## src/rtl/mult_pkg.sv

```systemverilog
// rtl/mult_pkg.sv - shared types and widths for the arbitrated multiplier
package mult_pkg;

    localparam int OPW  = 4;
    localparam int RESW = 2 * OPW;

    typedef enum logic [1:0] {
        IDLE = 2'd0,
        CALC = 2'd1,
        RESP = 2'd2
    } state_t;

endpackage

```

## src/rtl/array_mult4x4.sv

```systemverilog
// rtl/array_mult4x4.sv - combinational unsigned array multiplier from full-adder rows
module array_mult4x4 #(
    parameter int OPW = 4
) (
    input  logic [OPW-1:0]   a,
    input  logic [OPW-1:0]   b,
    output logic [2*OPW-1:0] product
);

    function automatic logic [1:0] full_add(input logic x, input logic y, input logic ci);
        return {(x & y) | (x & ci) | (y & ci), x ^ y ^ ci};
    endfunction

    logic [OPW-1:0] acc;
    logic [OPW-1:0] shifted;
    logic           carry_row;
    logic           c;
    logic [1:0]     fa;

    // Each row adds one partial product to the previous row shifted down by one;
    // the bit falling out of the bottom of each row is a final product bit.
    always_comb begin
        acc       = a & {OPW{b[0]}};
        carry_row = 1'b0;
        shifted   = '0;
        c         = 1'b0;
        fa        = '0;
        product   = '0;
        product[0] = acc[0];
        for (int i = 1; i < OPW; i++) begin
            shifted = {carry_row, acc[OPW-1:1]};
            c       = 1'b0;
            for (int j = 0; j < OPW; j++) begin
                fa     = full_add(shifted[j], a[j] & b[i], c);
                acc[j] = fa[0];
                c      = fa[1];
            end
            carry_row  = c;
            product[i] = acc[0];
        end
        product[2*OPW-1:OPW] = {carry_row, acc[OPW-1:1]};
    end

endmodule

```

## src/rtl/mult_arbiter.sv

```systemverilog
// rtl/mult_arbiter.sv - two-requester round-robin front end to one shared multiplier
module mult_arbiter #(
    parameter int OPW = 4
) (
    input  logic             clk,
    input  logic             rst,
    input  logic             req0_valid,
    output logic             req0_ready,
    input  logic [OPW-1:0]   req0_a,
    input  logic [OPW-1:0]   req0_b,
    input  logic             req1_valid,
    output logic             req1_ready,
    input  logic [OPW-1:0]   req1_a,
    input  logic [OPW-1:0]   req1_b,
    output logic             rsp_valid,
    input  logic             rsp_ready,
    output logic [2*OPW-1:0] rsp_data,
    output logic             rsp_id,
    output logic             busy,
    output logic [7:0]       txn_count
);

    import mult_pkg::*;

    state_t           state;
    state_t           state_nxt;
    logic             last_grant;
    logic             grant0;
    logic             grant1;
    logic             accept;
    logic [OPW-1:0]   op_a;
    logic [OPW-1:0]   op_b;
    logic [2*OPW-1:0] product;

    // On contention the requester not served last time wins.
    always_comb begin
        grant0 = 1'b0;
        grant1 = 1'b0;
        if (state == IDLE && !rst) begin
            grant0 = req0_valid && (!req1_valid || last_grant);
            grant1 = req1_valid && (!req0_valid || !last_grant);
        end
    end

    assign accept = grant0 | grant1;

    always_ff @(posedge clk) begin
        if (rst) begin
            state <= IDLE;
        end else begin
            state <= state_nxt;
        end
    end

    always_comb begin
        state_nxt = state;
        case (state)
            IDLE:    if (accept)    state_nxt = CALC;
            CALC:                   state_nxt = RESP;
            RESP:    if (rsp_ready) state_nxt = IDLE;
            default:                state_nxt = IDLE;
        endcase
    end

    always_comb begin
        req0_ready = grant0;
        req1_ready = grant1;
        busy       = (state != IDLE);
    end

    always_ff @(posedge clk) begin
        if (rst) begin
            op_a       <= '0;
            op_b       <= '0;
            rsp_id     <= 1'b0;
            rsp_data   <= '0;
            rsp_valid  <= 1'b0;
            txn_count  <= 8'd0;
            last_grant <= 1'b1;
        end else begin
            case (state)
                IDLE: begin
                    if (accept) begin
                        op_a       <= grant1 ? req1_a : req0_a;
                        op_b       <= grant1 ? req1_b : req0_b;
                        rsp_id     <= grant1;
                        last_grant <= grant1;
                    end
                end
                CALC: begin
                    rsp_data  <= product;
                    rsp_valid <= 1'b1;
                end
                RESP: begin
                    if (rsp_ready) begin
                        rsp_valid <= 1'b0;
                        txn_count <= txn_count + 8'd1;
                    end
                end
                default: ;
            endcase
        end
    end

    array_mult4x4 #(.OPW(OPW)) u_mult (
        .a       (op_a),
        .b       (op_b),
        .product (product)
    );

endmodule

```

## config.mk

```make
export PLATFORM = asap7
export DESIGN_NAME = mult_arbiter
export DESIGN_NICKNAME = d
export VERILOG_FILES = /design/src/rtl/mult_pkg.sv /design/src/rtl/array_mult4x4.sv /design/src/rtl/mult_arbiter.sv
export SDC_FILE = /design/constraint.sdc
export NUM_CORES = 1
export LEC_CHECK = 0
export BUFFER_PORTS_ARGS = -buffer_cell BUFx2_ASAP7_75t_R
export CAP_MARGIN = 0
export CORE_MARGIN = 1.5
export CORE_UTILIZATION = 50
export CORNER = BC
export DETAILED_ROUTE_END_ITERATION = 8
export GPL_TIMING_DRIVEN = 0
export PLACE_DENSITY = 0.75
export SLEW_MARGIN = 40
export SYNTH_ARGS = -nofsm -noshare
export SYNTH_HDL_FRONTEND = slang
export SYNTH_SLANG_ARGS = --single-unit
export TNS_END_PERCENT = 1
```

## constraint.sdc

```tcl
# times in ps, capacitances in fF
create_clock -name clk -period 685 [get_ports clk]
set_input_delay 137 -clock clk [delete_from_list [all_inputs] [get_ports clk]]
set_output_delay 137 -clock clk [all_outputs]
set_load 0.5 [all_outputs]
```

## asap7_excerpts/config.mk

```make
# Some lines of asap7/config.mk
# The design's config.mk overrides what is set with ?=.
export DONT_USE_CELLS          = *x1p*_ASAP7* *xp*_ASAP7*
export DONT_USE_CELLS          += SDF* ICG*
export PLACE_DENSITY ?= 0.60
export MIN_ROUTING_LAYER       ?= M2
export MIN_CLK_ROUTING_LAYER   ?= M4
export MAX_ROUTING_LAYER       ?= M7
```

## asap7_excerpts/tech.lef

```lef
# Some lines of asap7/lef/asap7_tech_1x_201209.lef
LAYER M1
  TYPE ROUTING ;
  DIRECTION VERTICAL ;
  PITCH 0.036 ;
  WIDTH 0.018 ;
END M1
LAYER M2
  TYPE ROUTING ;
  DIRECTION HORIZONTAL ;
  WIDTH 0.018 ;
  PITCH 0.045 0.036 ;
END M2
LAYER M3
  TYPE ROUTING ;
  DIRECTION VERTICAL ;
  PITCH 0.036 ;
  WIDTH 0.018 ;
END M3
LAYER M4
  TYPE ROUTING ;
  DIRECTION HORIZONTAL ;
  PITCH 0.048 ;
  WIDTH 0.024 ;
END M4
LAYER M5
  TYPE ROUTING ;
  DIRECTION VERTICAL ;
  PITCH 0.048 ;
  WIDTH 0.024 ;
END M5
LAYER M6
  TYPE ROUTING ;
  DIRECTION HORIZONTAL ;
  PITCH 0.064 ;
  WIDTH 0.032 ;
END M6
LAYER M7
  TYPE ROUTING ;
  DIRECTION VERTICAL ;
  PITCH 0.064 ;
  WIDTH 0.032 ;
  TYPE ROUTING ;
  DIRECTION VERTICAL ;
END M7
# Some lines of asap7/lef/asap7sc7p5t_28_R_1x_220121a.lef
SITE asap7sc7p5t
  CLASS CORE ;
  SIZE 0.054 BY 0.270 ;
END asap7sc7p5t
```

## asap7_excerpts/setRC.tcl

```tcl
# Some lines of asap7/setRC.tcl
# Resistance in kohm and capacitance in fF, per um of wire. Final timing uses extracted values instead.
set_layer_rc -layer M2 -resistance 4.62311E-02 -capacitance 1.84542E-01
set_layer_rc -layer M3 -resistance 3.63251E-02 -capacitance 1.53955E-01
set_layer_rc -layer M4 -resistance 2.03083E-02 -capacitance 1.89434E-01
set_layer_rc -layer M5 -resistance 1.93005E-02 -capacitance 1.71593E-01
set_layer_rc -layer M6 -resistance 1.18619E-02 -capacitance 1.76146E-01
set_layer_rc -layer M7 -resistance 1.25311E-02 -capacitance 1.47030E-01
set_wire_rc -signal -resistance 3.23151E-02 -capacitance 1.73323E-01
set_wire_rc -clock -resistance 5.13971E-02 -capacitance 1.44549E-01
```

## asap7_excerpts/cells.lib

```liberty
/* Excerpt of the cell library that the flow read, with its values unchanged. It holds, for a
   selection of cell families, the type with the most instances after synthesis (run 1). Some cells
   of the worst setup path after synthesis (run 1) are included. Delay tables are given for some
   arcs of that path. The other tables are samples, cut to their first index points. All files have
   the units and conditions of the first. Other cells, attributes and tables are omitted. */
/* asap7/lib/NLDM/asap7sc7p5t_AO_RVT_FF_nldm_211120.lib.gz */
library (asap7sc7p5t_AO_RVT_FF_nldm_211120) {
  delay_model : table_lookup;
  capacitive_load_unit (1,ff);
  leakage_power_unit : "1pW";
  time_unit : "1ps";
  voltage_unit : "1V";
  input_threshold_pct_fall : 50;
  input_threshold_pct_rise : 50;
  nom_temperature : 0;
  nom_voltage : 0.77;
  output_threshold_pct_fall : 50;
  output_threshold_pct_rise : 50;
  slew_lower_threshold_pct_fall : 10;
  slew_lower_threshold_pct_rise : 10;
  slew_upper_threshold_pct_fall : 90;
  slew_upper_threshold_pct_rise : 90;
  operating_conditions (PVT_0P77V_0C) {
    process : 1;
    temperature : 0;
    voltage : 0.77;
  }
  cell (AO21x1_ASAP7_75t_R) {
    area : 0.08748;
    leakage_power () {
      value : 82.0151;
    }
    pin (Y) {
      direction : output;
      function : "(A1 * A2) + (B)";
      max_capacitance : 46.08;
    }
    pin (A1) {
      direction : input;
      capacitance : 0.620008;
      rise_capacitance : 0.620008;
      fall_capacitance : 0.611597;
    }
    pin (A2) {
      direction : input;
      capacitance : 0.634173;
      rise_capacitance : 0.634173;
      fall_capacitance : 0.634001;
    }
    pin (B) {
      direction : input;
      capacitance : 0.634463;
      rise_capacitance : 0.626818;
      fall_capacitance : 0.634463;
    }
  }
}
/* asap7/lib/NLDM/asap7sc7p5t_INVBUF_RVT_FF_nldm_220122.lib.gz */
library (asap7sc7p5t_INVBUF_RVT_FF_nldm_211120) {
  lu_table_template (delay_template_7x7_x1) {
    variable_1 : input_net_transition;
    variable_2 : total_output_net_capacitance;
  }
  cell (BUFx2_ASAP7_75t_R) {
    area : 0.0729;
    pin (Y) {
      direction : output;
      function : "A";
      max_capacitance : 92.16;
      timing () {
        related_pin : "A";
        timing_sense : positive_unate;
        timing_type : combinational;
        cell_rise (delay_template_7x7_x1) {
          index_1 ("5, 10, 20, 40, 80, 160, 320");
          index_2 ("1.44, 2.88, 5.76, 11.52, 23.04, 46.08, 92.16");
          values ( \
            "12.833, 15.1458, 19.2469, 27.0069, 42.2618, 72.6543, 133.354", \
            "14.375, 16.6819, 20.7855, 28.5441, 43.7948, 74.1835, 134.892", \
            "17.1077, 19.4002, 23.4934, 31.2509, 46.5124, 76.8973, 137.61", \
            "20.8177, 23.184, 27.2907, 35.1222, 50.3904, 80.7705, 141.482", \
            "25.6039, 28.1015, 32.3042, 40.0777, 55.4388, 85.8452, 146.558", \
            "31.6728, 34.398, 38.8072, 46.5747, 61.8341, 92.0182, 152.527", \
            "38.4882, 41.6179, 46.4592, 54.3858, 69.8277, 100.137, 160.306" \
          );
        }
      }
    }
    pin (A) {
      direction : input;
      capacitance : 0.577042;
      rise_capacitance : 0.577042;
      fall_capacitance : 0.576706;
    }
  }
  cell (INVx1_ASAP7_75t_R) {
    area : 0.04374;
    leakage_power () {
      value : 32.6162;
    }
    pin (Y) {
      direction : output;
      function : "!A";
      max_capacitance : 46.08;
      timing () {
        related_pin : "A";
        timing_sense : negative_unate;
        timing_type : combinational;
        cell_rise (delay_template_7x7_x1) {
          index_1 ("5, 10, 20, 40, 80, 160, 320");
          index_2 ("0.72, 1.44, 2.88, 5.76, 11.52, 23.04, 46.08");
          values ( \
            "5.14806, 7.10554, 10.9386, 18.4988, 33.611, 63.8098, 124.057", \
            "6.61307, 8.77241, 12.5882, 20.1878, 35.2695, 65.3812, 125.717", \
            "8.68634, 11.5546, 16.0743, 23.6779, 38.7117, 68.7532, 129.057", \
            "11.5826, 15.3862, 21.4407, 30.6086, 45.8807, 76.0423, 136.01", \
            "15.5679, 20.7902, 28.861, 41.2033, 59.6935, 89.9615, 149.886", \
            "21.3729, 28.3053, 39.0587, 55.8996, 80.5968, 117.616, 178.899", \
            "30.1036, 39.2435, 53.6985, 75.924, 109.691, 159.007, 233.942" \
          );
        }
      }
    }
    pin (A) {
      direction : input;
      capacitance : 0.683716;
      rise_capacitance : 0.683678;
      fall_capacitance : 0.683716;
    }
  }
}
/* asap7/lib/NLDM/asap7sc7p5t_OA_RVT_FF_nldm_211120.lib.gz */
library (asap7sc7p5t_OA_RVT_FF_nldm_211120) {
  lu_table_template (delay_template_7x7_x1) {
    variable_1 : input_net_transition;
    variable_2 : total_output_net_capacitance;
  }
  power_lut_template (power_template_7x7_x1) {
    variable_1 : input_transition_time;
    variable_2 : total_output_net_capacitance;
  }
  cell (OA21x2_ASAP7_75t_R) {
    area : 0.10206;
    leakage_power () {
      value : 118.393;
    }
    pin (Y) {
      direction : output;
      function : "(A1 * B) + (A2 * B)";
      max_capacitance : 92.16;
      internal_power () {
        related_pin : "B";
        when : "(!A1 * A2)";
        rise_power (power_template_7x7_x1) {
          index_1 ("5, 10");
          index_2 ("1.44, 2.88");
          values ( \
            "0.2211, 0.231332", \
            "0.215092, 0.224645" \
          );
        }
      }
    }
    pin (A1) {
      direction : input;
      capacitance : 0.618357;
      rise_capacitance : 0.61012;
      fall_capacitance : 0.618357;
    }
    pin (A2) {
      direction : input;
      capacitance : 0.64849;
      rise_capacitance : 0.64849;
      fall_capacitance : 0.648421;
    }
    pin (B) {
      direction : input;
      capacitance : 0.636321;
      rise_capacitance : 0.636321;
      fall_capacitance : 0.629252;
    }
  }
  cell (OAI21x1_ASAP7_75t_R) {
    area : 0.11664;
    pin (Y) {
      direction : output;
      function : "(!A1 * !A2) + (!B)";
      max_capacitance : 46.08;
      timing () {
        related_pin : "A2";
        timing_sense : negative_unate;
        timing_type : combinational;
        cell_fall (delay_template_7x7_x1) {
          index_1 ("5, 10, 20, 40, 80, 160, 320");
          index_2 ("0.72, 1.44, 2.88, 5.76, 11.52, 23.04, 46.08");
          values ( \
            "6.1407, 7.62529, 10.5357, 16.291, 27.7669, 50.6991, 96.5487", \
            "7.03989, 8.62288, 11.5487, 17.3292, 28.7951, 51.7664, 97.5718", \
            "8.36556, 10.1542, 13.3661, 19.3591, 30.8321, 53.7934, 99.5353", \
            "10.1684, 12.3779, 16.1787, 22.8269, 34.9538, 57.8568, 103.512", \
            "12.2802, 15.118, 19.957, 28.0669, 41.8763, 65.9036, 111.606", \
            "14.4928, 18.3007, 24.6923, 35.2034, 52.0272, 79.6169, 127.832", \
            "16.2646, 21.3055, 29.7408, 43.5864, 65.4117, 99.0525, 155.253" \
          );
        }
      }
    }
    pin (A1) {
      direction : input;
      capacitance : 1.23921;
      rise_capacitance : 1.23921;
      fall_capacitance : 1.22492;
    }
    pin (A2) {
      direction : input;
      capacitance : 1.07892;
      rise_capacitance : 1.07761;
      fall_capacitance : 1.07892;
    }
    pin (B) {
      direction : input;
      capacitance : 1.37889;
      rise_capacitance : 1.37827;
      fall_capacitance : 1.37889;
    }
  }
}
/* asap7/lib/NLDM/asap7sc7p5t_SEQ_RVT_FF_nldm_220123.lib */
library (asap7sc7p5t_SEQ_RVT_FF_nldm_220123) {
  power_lut_template (passive_power_template_7x1) {
    variable_1 : input_transition_time;
  }
  cell (DFFHQNx1_ASAP7_75t_R) {
    area : 0.2916;
    leakage_power () {
      value : 150.698;
    }
    pin (QN) {
      direction : output;
      function : "IQN";
      max_capacitance : 46.08;
    }
    pin (CLK) {
      direction : input;
      capacitance : 0.52201;
      rise_capacitance : 0.517449;
      fall_capacitance : 0.52201;
      internal_power () {
        when : "(!D * !QN)";
        fall_power (passive_power_template_7x1) {
          index_1 ("5, 10, 20");
          values ( \
            "0.729938, 0.724046, 0.718802" \
          );
        }
      }
    }
    pin (D) {
      direction : input;
      capacitance : 0.62135;
      rise_capacitance : 0.62135;
      fall_capacitance : 0.619256;
    }
    ff (IQN,IQNN) {
      clocked_on : "CLK";
      next_state : "!D";
    }
  }
}
```

After elaboration in Yosys (flattened, before gate mapping)
Index checks and enable logic that the tools add are counted.
{"block": "word_totals", "reg_bits": 29, "out_inout_bits": 21}
{"block": "classes", "addsub": 1, "n_eq_ne": 4, "muxes": 9, "bitwise": 78, "n_reduce_logical": 16}
{"cell": "$and 1x1->1", "count": 40}
{"cell": "$xor 1x1->1", "count": 20}
{"cell": "$or 1x1->1", "count": 17}
{"cell": "$add 8x1->8 const B", "count": 1}
{"cell": "$mux 4", "count": 2}
{"cell": "$reduce_and 2->1", "count": 4}
{"cell": "$pmux 2 s3", "count": 1}
{"cell": "$and 4x4->4", "count": 1}
{"cell": "$logic_not 1->1", "count": 4}
{"cell": "$mux 2", "count": 2}
{"cell": "$ne 2x2->1 const B", "count": 2}
{"cell": "$reduce_bool 2->1", "count": 2}
{"cell": "$logic_and 1x1->1", "count": 3}
{"cell": "$mux 1", "count": 3}
{"cell": "$eq 2x1->1 const B", "count": 1}
{"cell": "$eq 2x2->1 const B", "count": 1}
{"cell": "$logic_not 2->1", "count": 1}
{"cell": "$logic_or 1x1->1", "count": 2}
{"cell": "$pmux 1 s2", "count": 1}

Logic depth before layout (Yosys ltp)
Gate-level depths: netlist (run 1).
{"block": "depth", "ltp_word": 20, "mapped_depth": 14, "ltp_nobuf": 13}

Cells and area by module
A second synthesis (run 1) with hierarchy kept.
{"block": "hier_totals", "hier_cells": 243, "area_unflattened_um2": 28.591}
{"mod": "mult_arbiter", "instances": 1, "cells_per_inst": 174, "area_each_um2": 21.316, "seq_area_each_um2": 8.456}
{"mod": "array_mult4x4", "instances": 1, "cells_per_inst": 69, "area_each_um2": 7.275, "seq_area_each_um2": 0.000}

Worst setup path before layout (run 1)
OpenSTA, ideal clock, no wires.
{"block": "synth_timing", "path_type": "input-to-output", "from": "input port req0_valid", "to": "output port req1_ready", "t_arrival_ps": 222.0, "t_required_ps": 548.0, "setup_slack_ps": 326.0, "cell_stages": 6, "n_path_buf": 2, "cell_sequence": "INVx1 OAI21x1 OR3x1 BUFx2 INVx1 BUFx2"}
{"block": "synth_via", "elab_chain_len": 4}
{"element": "start: declaration", "line": "mult_arbiter.sv:7", "source": "input logic req0_valid,"}
{"element": "$logic_not 1->1", "line": "mult_arbiter.sv:41", "source": "grant1 = req1_valid && (!req0_valid || !last_grant);"}
{"element": "$logic_or 1x1->1", "line": "mult_arbiter.sv:41"}
{"element": "$logic_and 1x1->1", "line": "mult_arbiter.sv:41"}
{"element": "$mux 1", "line": "mult_arbiter.sv:39", "source": "if (state == IDLE && !rst) begin"}
{"element": "end: declaration", "line": "mult_arbiter.sv:12", "source": "output logic req1_ready,"}
No other way between the ends.

Final worst setup path (run 1)
Same ends and word-level chain as after synthesis.

The excerpt's cells in the synthesized netlist (run 1)
{"cell_type": "INVx1", "count": 32, "total_area_um2": 1.400}
{"cell_type": "DFFHQNx1", "count": 29, "total_area_um2": 8.456}
{"cell_type": "OA21x2", "count": 21, "total_area_um2": 2.143}
{"cell_type": "AO21x1", "count": 16, "total_area_um2": 1.400}
{"cell_type": "BUFx2", "count": 13, "total_area_um2": 0.948}
{"cell_type": "OAI21x1", "count": 4, "total_area_um2": 0.467}
{"cell_type": "types not in the excerpt (22)", "count": 94, "total_area_um2": 10.221}
{"cell_type": "all cells", "count": 209, "total_area_um2": 25.034}

Cell delays on the worst setup path before layout (run 1)
OpenSTA, ideal clock, no wires.
{"block": "synth_path_start", "path_type": "input-to-output", "input_arrival_ps": 137.0}
{"cell_type": "INVx1", "pins": "A->Y", "edge_in_out": "fall->rise", "input_slew_ps": 0.0, "fanout": 1, "load_fF": 1.08, "arc_delay_ps": 4.6}
{"cell_type": "OAI21x1", "pins": "A2->Y", "edge_in_out": "rise->fall", "input_slew_ps": 7.2, "fanout": 1, "load_fF": 0.65, "arc_delay_ps": 6.4}
{"cell_type": "OR3x1", "pins": "C->Y", "edge_in_out": "fall->fall", "input_slew_ps": 9.7, "fanout": 1, "load_fF": 0.58, "arc_delay_ps": 20.1}
{"cell_type": "BUFx2", "pins": "A->Y", "edge_in_out": "fall->fall", "input_slew_ps": 7.9, "fanout": 10, "load_fF": 6.92, "arc_delay_ps": 21.7}
{"cell_type": "INVx1", "pins": "A->Y", "edge_in_out": "fall->rise", "input_slew_ps": 20.1, "fanout": 2, "load_fF": 1.18, "arc_delay_ps": 10.5}
{"cell_type": "BUFx2", "pins": "A->Y", "edge_in_out": "rise->rise", "input_slew_ps": 12.6, "fanout": 10, "load_fF": 5.94, "arc_delay_ps": 21.7}
{"block": "synth_capture", "t_arrival_ps": 222.0, "t_required_ps": 548.0, "setup_slack_ps": 326.0}

==> summary.md, run 1 <==
| Metric | Value |
|---|---|
| Final setup vio count | 0 |
| Max Cap Viol | 0 |
| Final Skew | 3.84 ps |
| Die area | 102 um2 |
| Fmax | 2510 MHz |
| Boundary pin count | 42 |
| Period utilization | 0.582 |
| Worst Path Buf+Inv | 6 |
| M2 Use GR | 0.122 |
| Routed WL per cell | 1.43 um |
| Overall power | 0.169 mW |
| Mapped Area | 25.0 um2 |
| Largest net degree at the start of global routing | 11 |
| Setup TNS | 0 ps |
| Clk root buf | BUFx2 |
| Overflow after GRT | 0 |
| Port buffer count | 41 |
| Final WL | 440 um |
| Via count | 1816 |
| Tightest Hold Check Type | flip-flop to flip-flop |
| Die height | 10.1 um |
| RSZ-0062 raised after global routing | no |
| Die Wd | 10.1 um |
| CP Data Arrival Time | 262 ps |
| Post-CTS sizing | 0 |
| Pwr dens | 5550 mW/mm2 |
| Fin. Hold Viols | 0 |
| Worst Path Max Fanout | 10 |
| Hold buffer count at cts | 0 |
| Sequential area share after synthesis | 0.338 |
| Top cells by area, synth | DFFHQNx1 34%, OA21x2 8.6%, AO21x1 5.6%, INVx1 5.6%, NOR2x1 5.6% |
| Worst slew pin tran | 51.9 ps |
| Main synth FF type | DFFHQNx1 |
| GR Util M3 | 0.100 |
| Yosys Warn Count | 1 |
| Mapped Cells | 209 |
| Std-Cell Core Area | 47.4 um2 |
| Slowest cell on the critical path | BUFx2 |
| Clk pin slew, worst setup/hold paths | 19 ps |
| Number of remaining DRC errors | 0 |
| N_diodes | 0 |
| HPWL after DPL | 359 um |
| Worst slew margin | 0.838 |
| Routability cong. | 0.533 |
| Synth cell count leaders | 32 x INVx1, 29 x DFFHQNx1, 21 x OA21x2 |
| H-tree Lvls | 2 |
| Min cycle time layout | 399 ps |
| 1st-iter DRT viols | 23 |
| Max clock buf depth | 2 |
| Critical Path Max Stage Delay | 24 ps |
| Crit path kind | input pin to output pin |
| P&R area growth vs syn | 21.4% |
| Clock latency on the worst-skew pair | 37 ps |
| CP top delay family | buffers and inverters |
| CTS tree | done |
| Status | complete, no violations |
| Synth unique cells | 28 |
| FP Rows | 25 |
| Syn Nets | 234 |
| Leakage | 19.7 nW |
| Sink Count | 29 |
| Starting Density | 0.528 |
| Fill count | 278 |
| Share of cells above drive strength 1 | 0.440 |
| Share of the synthesized area in the top cell type | 0.338 |
| NumNets Final | 282 |
| Slew Limit Fails | 0 |
| Crit path cell chain | BUFx2, INVx1, OAI21x1, OR3x1, BUFx2, INVx1, BUFx2, BUFx2 |
| Antenna Nets Post-Route | 0 |
| Most common cell in the netlist | INVx1 |
| WP data required | 548 ps |
| GRT Overall Usage | 0.0565 |
| CP endpoint kind | output pin |
| Top Usage Layer GRT | M2 |
| Drt first pass iters | 2 |
| Num CTS Buffers | 5 |
| Synth area leader | DFFHQNx1 |
| Syn_area_per_cell | 0.120 um2 |
| Cell mode on critical path | BUFx2 |
| Flops & latches, synth | 29 |
| Postcts setup bufs | 0 |
| Critical Path Start Type | input pin |
| DR vias/cell | 5.92 |
| GR Util M4 | 0.0371 |
| Vias in the first global route | 1705 |
| Peak supply drop | 1.34 mV |
| Synth async-reset ratio | 0 |
| First-pass GRT wire length | 735 um |
## area by class of cell
type | count | area, um2 | area share
buffer | 14 | 1.04 | 0.0341
clock buffer | 7 | 0.919 | 0.0302
inverter | 32 | 1.40 | 0.0460
multi-input combinational | 134 | 14.1 | 0.465
sequential | 29 | 8.46 | 0.278
tap | 50 | 1.46 | 0.0480
timing repair buffer | 41 | 2.99 | 0.0983
## sequential cells by signal, summed over array words and instances, names as in the netlist
signal	cells
rsp_valid	1
state	2
rsp_data	8
rsp_id	1
op_b	4
op_a	4
txn_count	8
last_grant	1
## per-stage QoR
step / instances / instance area [um2] / setup slack (ps) / util / hold slack [ps]
floorplan: 209 / 25.0 / 326 / - / 38.8
global placement: 300 / 29.5 / 287 / 0.622 / 40.2
detailed placement: 300 / 29.5 / 287 / 0.622 / 40.8
CTS: 307 / 30.4 / 287 / 0.642 / 40.7
global route: 307 / 30.4 / 280 / 0.642 / 41.8
finish: 307 / 30.4 / 286 / 0.642 / 40.3
## logic make-up after synthesis
logic type | synth area share
adder cells (fa/ha/maj) | 0.0326
AO/OA/AOI/OAI | 0.234
AND/OR/NAND/NOR | 0.240
flip-flops | 0.338
buffers and inverters | 0.0973
XOR/XNOR | 0.0588
## report_power, final
group	leakage, nW	total, mW	switching [mW]	internal [mW]
sequential	4.71	0.0741	0.00318	0.0709
clock	0.761	0.0553	0.0227	0.0326
combinational	14.3	0.0392	0.0191	0.0201
## layer usage
layer	share of wire	routed length, um
M6	0	0
M7	0	0
M4	0.13	55
M5	0.027	12
M3	0.43	190
M2	0.41	181
## final timing paths
path | start | end | slack (ps) | depth (start not counted)
setup reg to reg | op_a[2] | rsp_data[6] | 333 | 13
hold / removal | rsp_data[2] | rsp_data[2] | 40 | 1
setup / recovery | req0_valid | req1_ready | 286 | 8
hold reg to reg | rsp_data[2] | rsp_data[2] | 40 | 1
## worst reg2reg max path, delay by kind of cell, from the launching register on
family	cells	stage delay (ps)
AO/OA/AOI/OAI	4	57
XOR/XNOR	2	45
adder cells (fa/ha/maj)	3	98
buffers and inverters	2	44
flip-flops	1	37
AND/OR/NAND/NOR	2	64
## cells in the final DEF, fill, tap and decap left out
cell type and n:
AO221x1 1, BUFx4f 1, AND2x2 5, AND3x1 8
OR5x1 2, OR2x4 1, NOR2x1 16, XOR2x2 1
NAND2x1 12, AOI21x1 1, AO21x1 16, AOI211x1 3
DFFHQNx1 29, OR2x2 7, BUFx3 1, XNOR2x2 6
OR3x4 1, AND5x1 1, XNOR2x1 2, OR4x1 1
AND2x4 1, BUFx24 1, AO32x1 1, OA211x2 8
OA21x2 21, FAx1 4, OR3x1 11, INVx1 32
BUFx2 59, OAI21x1 4
Note: power is estimated with default switching activity, not from simulation.
==> run 2: changes to the inputs <==
Settings changed: ABC_AREA set to 1, PLACE_DENSITY 0.75 to 0.78.
Clock period 685 ps to 335 ps, I/O delays scaled along.
==> run 2 against run 1 <==
Sequential share of layout area is 1.4 points lower; count of clock-buffer cells in the layout is 1 lower; area after synthesis is 3.7% higher; die area is 2.6% higher; clock power is 67% higher; non-clock buffer count is 2 higher; synthesized cell count is 3.3% higher; sequential power is 110% higher; via count is 0.17% higher; critical endpoint is now rsp_data[6]; largest power group unchanged.
==> summary.md, run 2 <==
| Metric | Value |
|---|---|
| Worst slew pin tran | 56.5 ps (+4.58 ps) |
| Starting Density | 0.515 (-0.0133) |
| Seq. cell area | 8.49 um2 (+0.34%) |
| Final setup vio count | 0 (unchanged) |
| FP Rows | 26 (+4.0%) |
| Most common cell in the netlist | INVx1 |
| Fill count | 271 (-2.5%) |
| Critical Path Max Stage Delay | 51 ps (+27 ps) |
| Worst slew margin | 0.824 (-0.0143) |
| Slowest cell on the critical path | DFFHQNx1 |
| Top cells by area, synth | DFFHQNx1 33%, OA21x2 9.4%, AO21x1 8.4%, NOR2x1 7.7%, INVx1 6.4% |
| Cell mode on critical path | FAx1 |
| Std-Cell Core Area | 50.4 um2 (+6.4%) |
| Overall power | 0.330 mW (+96%) |
| CP top delay family | adder cells |
| Multi-input gate area | 14.9 um2 (+5.6%) |
| Worst Path Buf+Inv | 3 (-3) |
| NumNets Final | 298 (+5.7%) |
| Crit path cell chain | BUFx3, NOR2x2, NOR2x1, AO21x1, XOR2x2, FAx1, INVx1, FAx1, FAx1, FAx1, AOI21x1, INVx1, AOI21x1, NOR2x1, AOI21x1 |
| Mapped Cells | 216 (+3.3%) |
| Clk root buf | BUFx2 |
| HPWL after DPL | 350 um (-2.6%) |
| Critical Path Start Type | flip-flop |
| Post-Place Cells | 308 (+2.7%) |
| Routability cong. | 0.510 (-4.3%) |
| Sequential area share after synthesis | 0.326 (-0.0121) |
| CP endpoint kind | flip-flop |
| Max Cap Viol | 0 (unchanged) |
| DR vias/cell | 5.58 (-5.7%) |
| P&R area growth vs syn | 23.9% |
| Die Wd | 10.2 um (+1.3%) |
| Fin. Hold Viols | 0 (unchanged) |
| Clock latency on the worst-skew pair | 37 ps (about the same) |
| Syn_area_per_cell | 0.120 um2 (+0.37%) |
| N_diodes | 0 (unchanged) |
| First-pass GRT wire length | 697 um (-5.2%) |
| Num CTS Buffers | 5 (unchanged) |
| Antenna Nets Post-Route | 0 (unchanged) |
| Synth unique cells | 31 (+11%) |
| Routed WL per cell | 1.29 um (-9.9%) |
| Setup TNS | 0 ps (unchanged) |
| Sink Count | 29 (unchanged) |
| Peak supply drop | 2.41 mV (+80%) |
| Port buffer count | 40 (-2.4%) |
| H-tree Lvls | 2 (unchanged) |
| Min cycle time layout | 334 ps |
| Leakage | 21.3 nW (+8.1%) |
| Syn Nets | 241 (+3.0%) |
| Boundary pin count | 42 (unchanged) |
| Share of cells above drive strength 1 | 0.474 (+0.0348) |
| Vias in the first global route | 1685 (-1.2%) |
| Drt first pass iters | 3 (+1) |
| CTS tree | done |
| Final Hold Slack | 36.1 ps (-4.12 ps) |
| Main synth FF type | DFFHQNx1 |
| Pwr dens | 10300 mW/mm2 (+85%) |
| Overflow after GRT | 0 (unchanged) |
| Clk pin slew, worst setup/hold paths | 21 ps (+2 ps) |
| Worst Path Max Fanout | 4 (-6) |
| Most frequent cells in the layout | 47 x BUFx2, 34 x INVx1, 27 x DFFHQNx1 |
| Slew Limit Fails | 0 (unchanged) |
| Synth async-reset ratio | 0 (unchanged) |
| Crit path kind | flip-flop to flip-flop |
| Mapped Area | 26.0 um2 (+3.7%) |
| Largest net degree at the start of global routing | 11 (unchanged) |
| Pre-CTS setup slack | -6.83 ps (-294 ps) |
| CP Data Arrival Time | 361 ps (+99 ps) |
| Synth cell count leaders | 38 x INVx1, 29 x DFFHQNx1, 25 x AO21x1 |
| Via count | 1819 (+0.17%) |
| Die height | 10.2 um (+1.3%) |
| Period utilization | 0.998 |
| Yosys Warn Count | 1 (unchanged) |
| Die area | 104 um2 (+2.6%) |
| Number of remaining DRC errors | 0 (unchanged) |
| Final WL | 421 um (-4.3%) |
| Largest regs | rsp_data x8, txn_count x8 |
| Flops & latches, synth | 29 (unchanged) |
| Final Skew | 3.15 ps (-0.690 ps) |
| Synth area leader | DFFHQNx1 |
| Post-route non-filler standard cell count | 326 (+6.2%) |
| Status | complete, no violations |
| Fmax | 2990 MHz |
| Final worst slack | 0.556 ps (-286 ps) |
| WP data required | 361 ps (-187 ps) |
| RSZ-0062 raised after global routing | yes |
| GRT Overall Usage | 0.0520 (-0.00446) |
| Tightest Hold Check Type | flip-flop to flip-flop |
| Max clock buf depth | 2 (unchanged) |
| Commonest non-fill, non-tap cell in the layout | BUFx2 |
| Share of the synthesized area in the top cell type | 0.326 (-0.0121) |
| 1st-iter DRT viols | 45 (+96%) |
-- run 2: cell count changes in the layout (fill, tap and decap cells not counted), sizes merged, moves of 7 or more --
cell / change
AND2: +7
AO21: +9
AOI21: +7
INV: +11
NOR2: +10
OA211: -7
OR3: -12
XNOR2: -8
-- run 2: cell type report --
cell class,instances,share of cell area
sequential,29,0.264
timing repair buffer,50,0.118
clock inverter,2,0.00453
clock buffer,6,0.0186
multi-input combinational,139,0.464
buffer,7,0.0245
inverter,41,0.0594
tap,52,0.0471
-- run 2: power breakdown --
group          leakage [nW]  total, mW  internal [mW]  switching [mW]
sequential             4.79      0.154          0.146         0.00867
combinational          16.0     0.0833         0.0456          0.0377
clock                 0.544     0.0925         0.0433          0.0492
-- run 2: path summary, 6_finish.rpt --
path,cells after the start,end,slack (ps),startpoint
worst max-delay path,15,rsp_data[6],0.6,op_b[0]
worst min-delay path,1,rsp_data[5],36,rsp_data[5]
worst max register to register,15,rsp_data[6],0.6,op_b[0]
worst min register to register,1,rsp_data[5],36,rsp_data[5]
-- run 2: timing repair --
item,in CTS,in global routing
resized for setup,6,1
setup buffers,9,1
endpoints found under the hold margin,0,0
endpoints found under the setup margin,2,2
hold buffers,0,0
pin swaps,5,4
-- run 2: worst reg2reg max path, stage by stage, from the launching register on --
cell,delay (ps)
DFFHQNx1,51
BUFx3,21
NOR2x2,8
NOR2x1,10
AO21x1,19
XOR2x2,26
FAx1,13
INVx1,14
FAx1,43
FAx1,31
FAx1,30
AOI21x1,21
INVx1,10
AOI21x1,10
NOR2x1,10
AOI21x1,10
-- run 2: metrics by stage --
step,utilization,cell area [um2]
floorplan,-,26.0
global placement,0.603,30.4
detailed placement,0.603,30.4
CTS,0.635,32.0
global route,0.638,32.2
finish,0.638,32.2
-- run 2: logic make-up (layout without fill, tap and decap cells) --
| kind of cell | Yosys count | in the layout | share of synthesized area |
|---|---|---|---|
| xor+xnor | 7 | 7 | 0.0432 |
| fa+ha+maj | 4 | 4 | 0.0314 |
| flops | 29 | 29 | 0.326 |
| simple gates | 65 | 65 | 0.255 |
| compound gates | 63 | 63 | 0.243 |
| buf+inv | 48 | 106 | 0.102 |
-- run 2: layer usage --
metal / track usage / wire length (um) / up-vias
M7: 0 / 0 / -
M6: 0 / 0 / 0
M5: 0.0165 / 13 / 0
M4: 0.0307 / 45 / 16
M3: 0.102 / 196 / 70
M2: 0.104 / 165 / 941
M1: - / - / 792
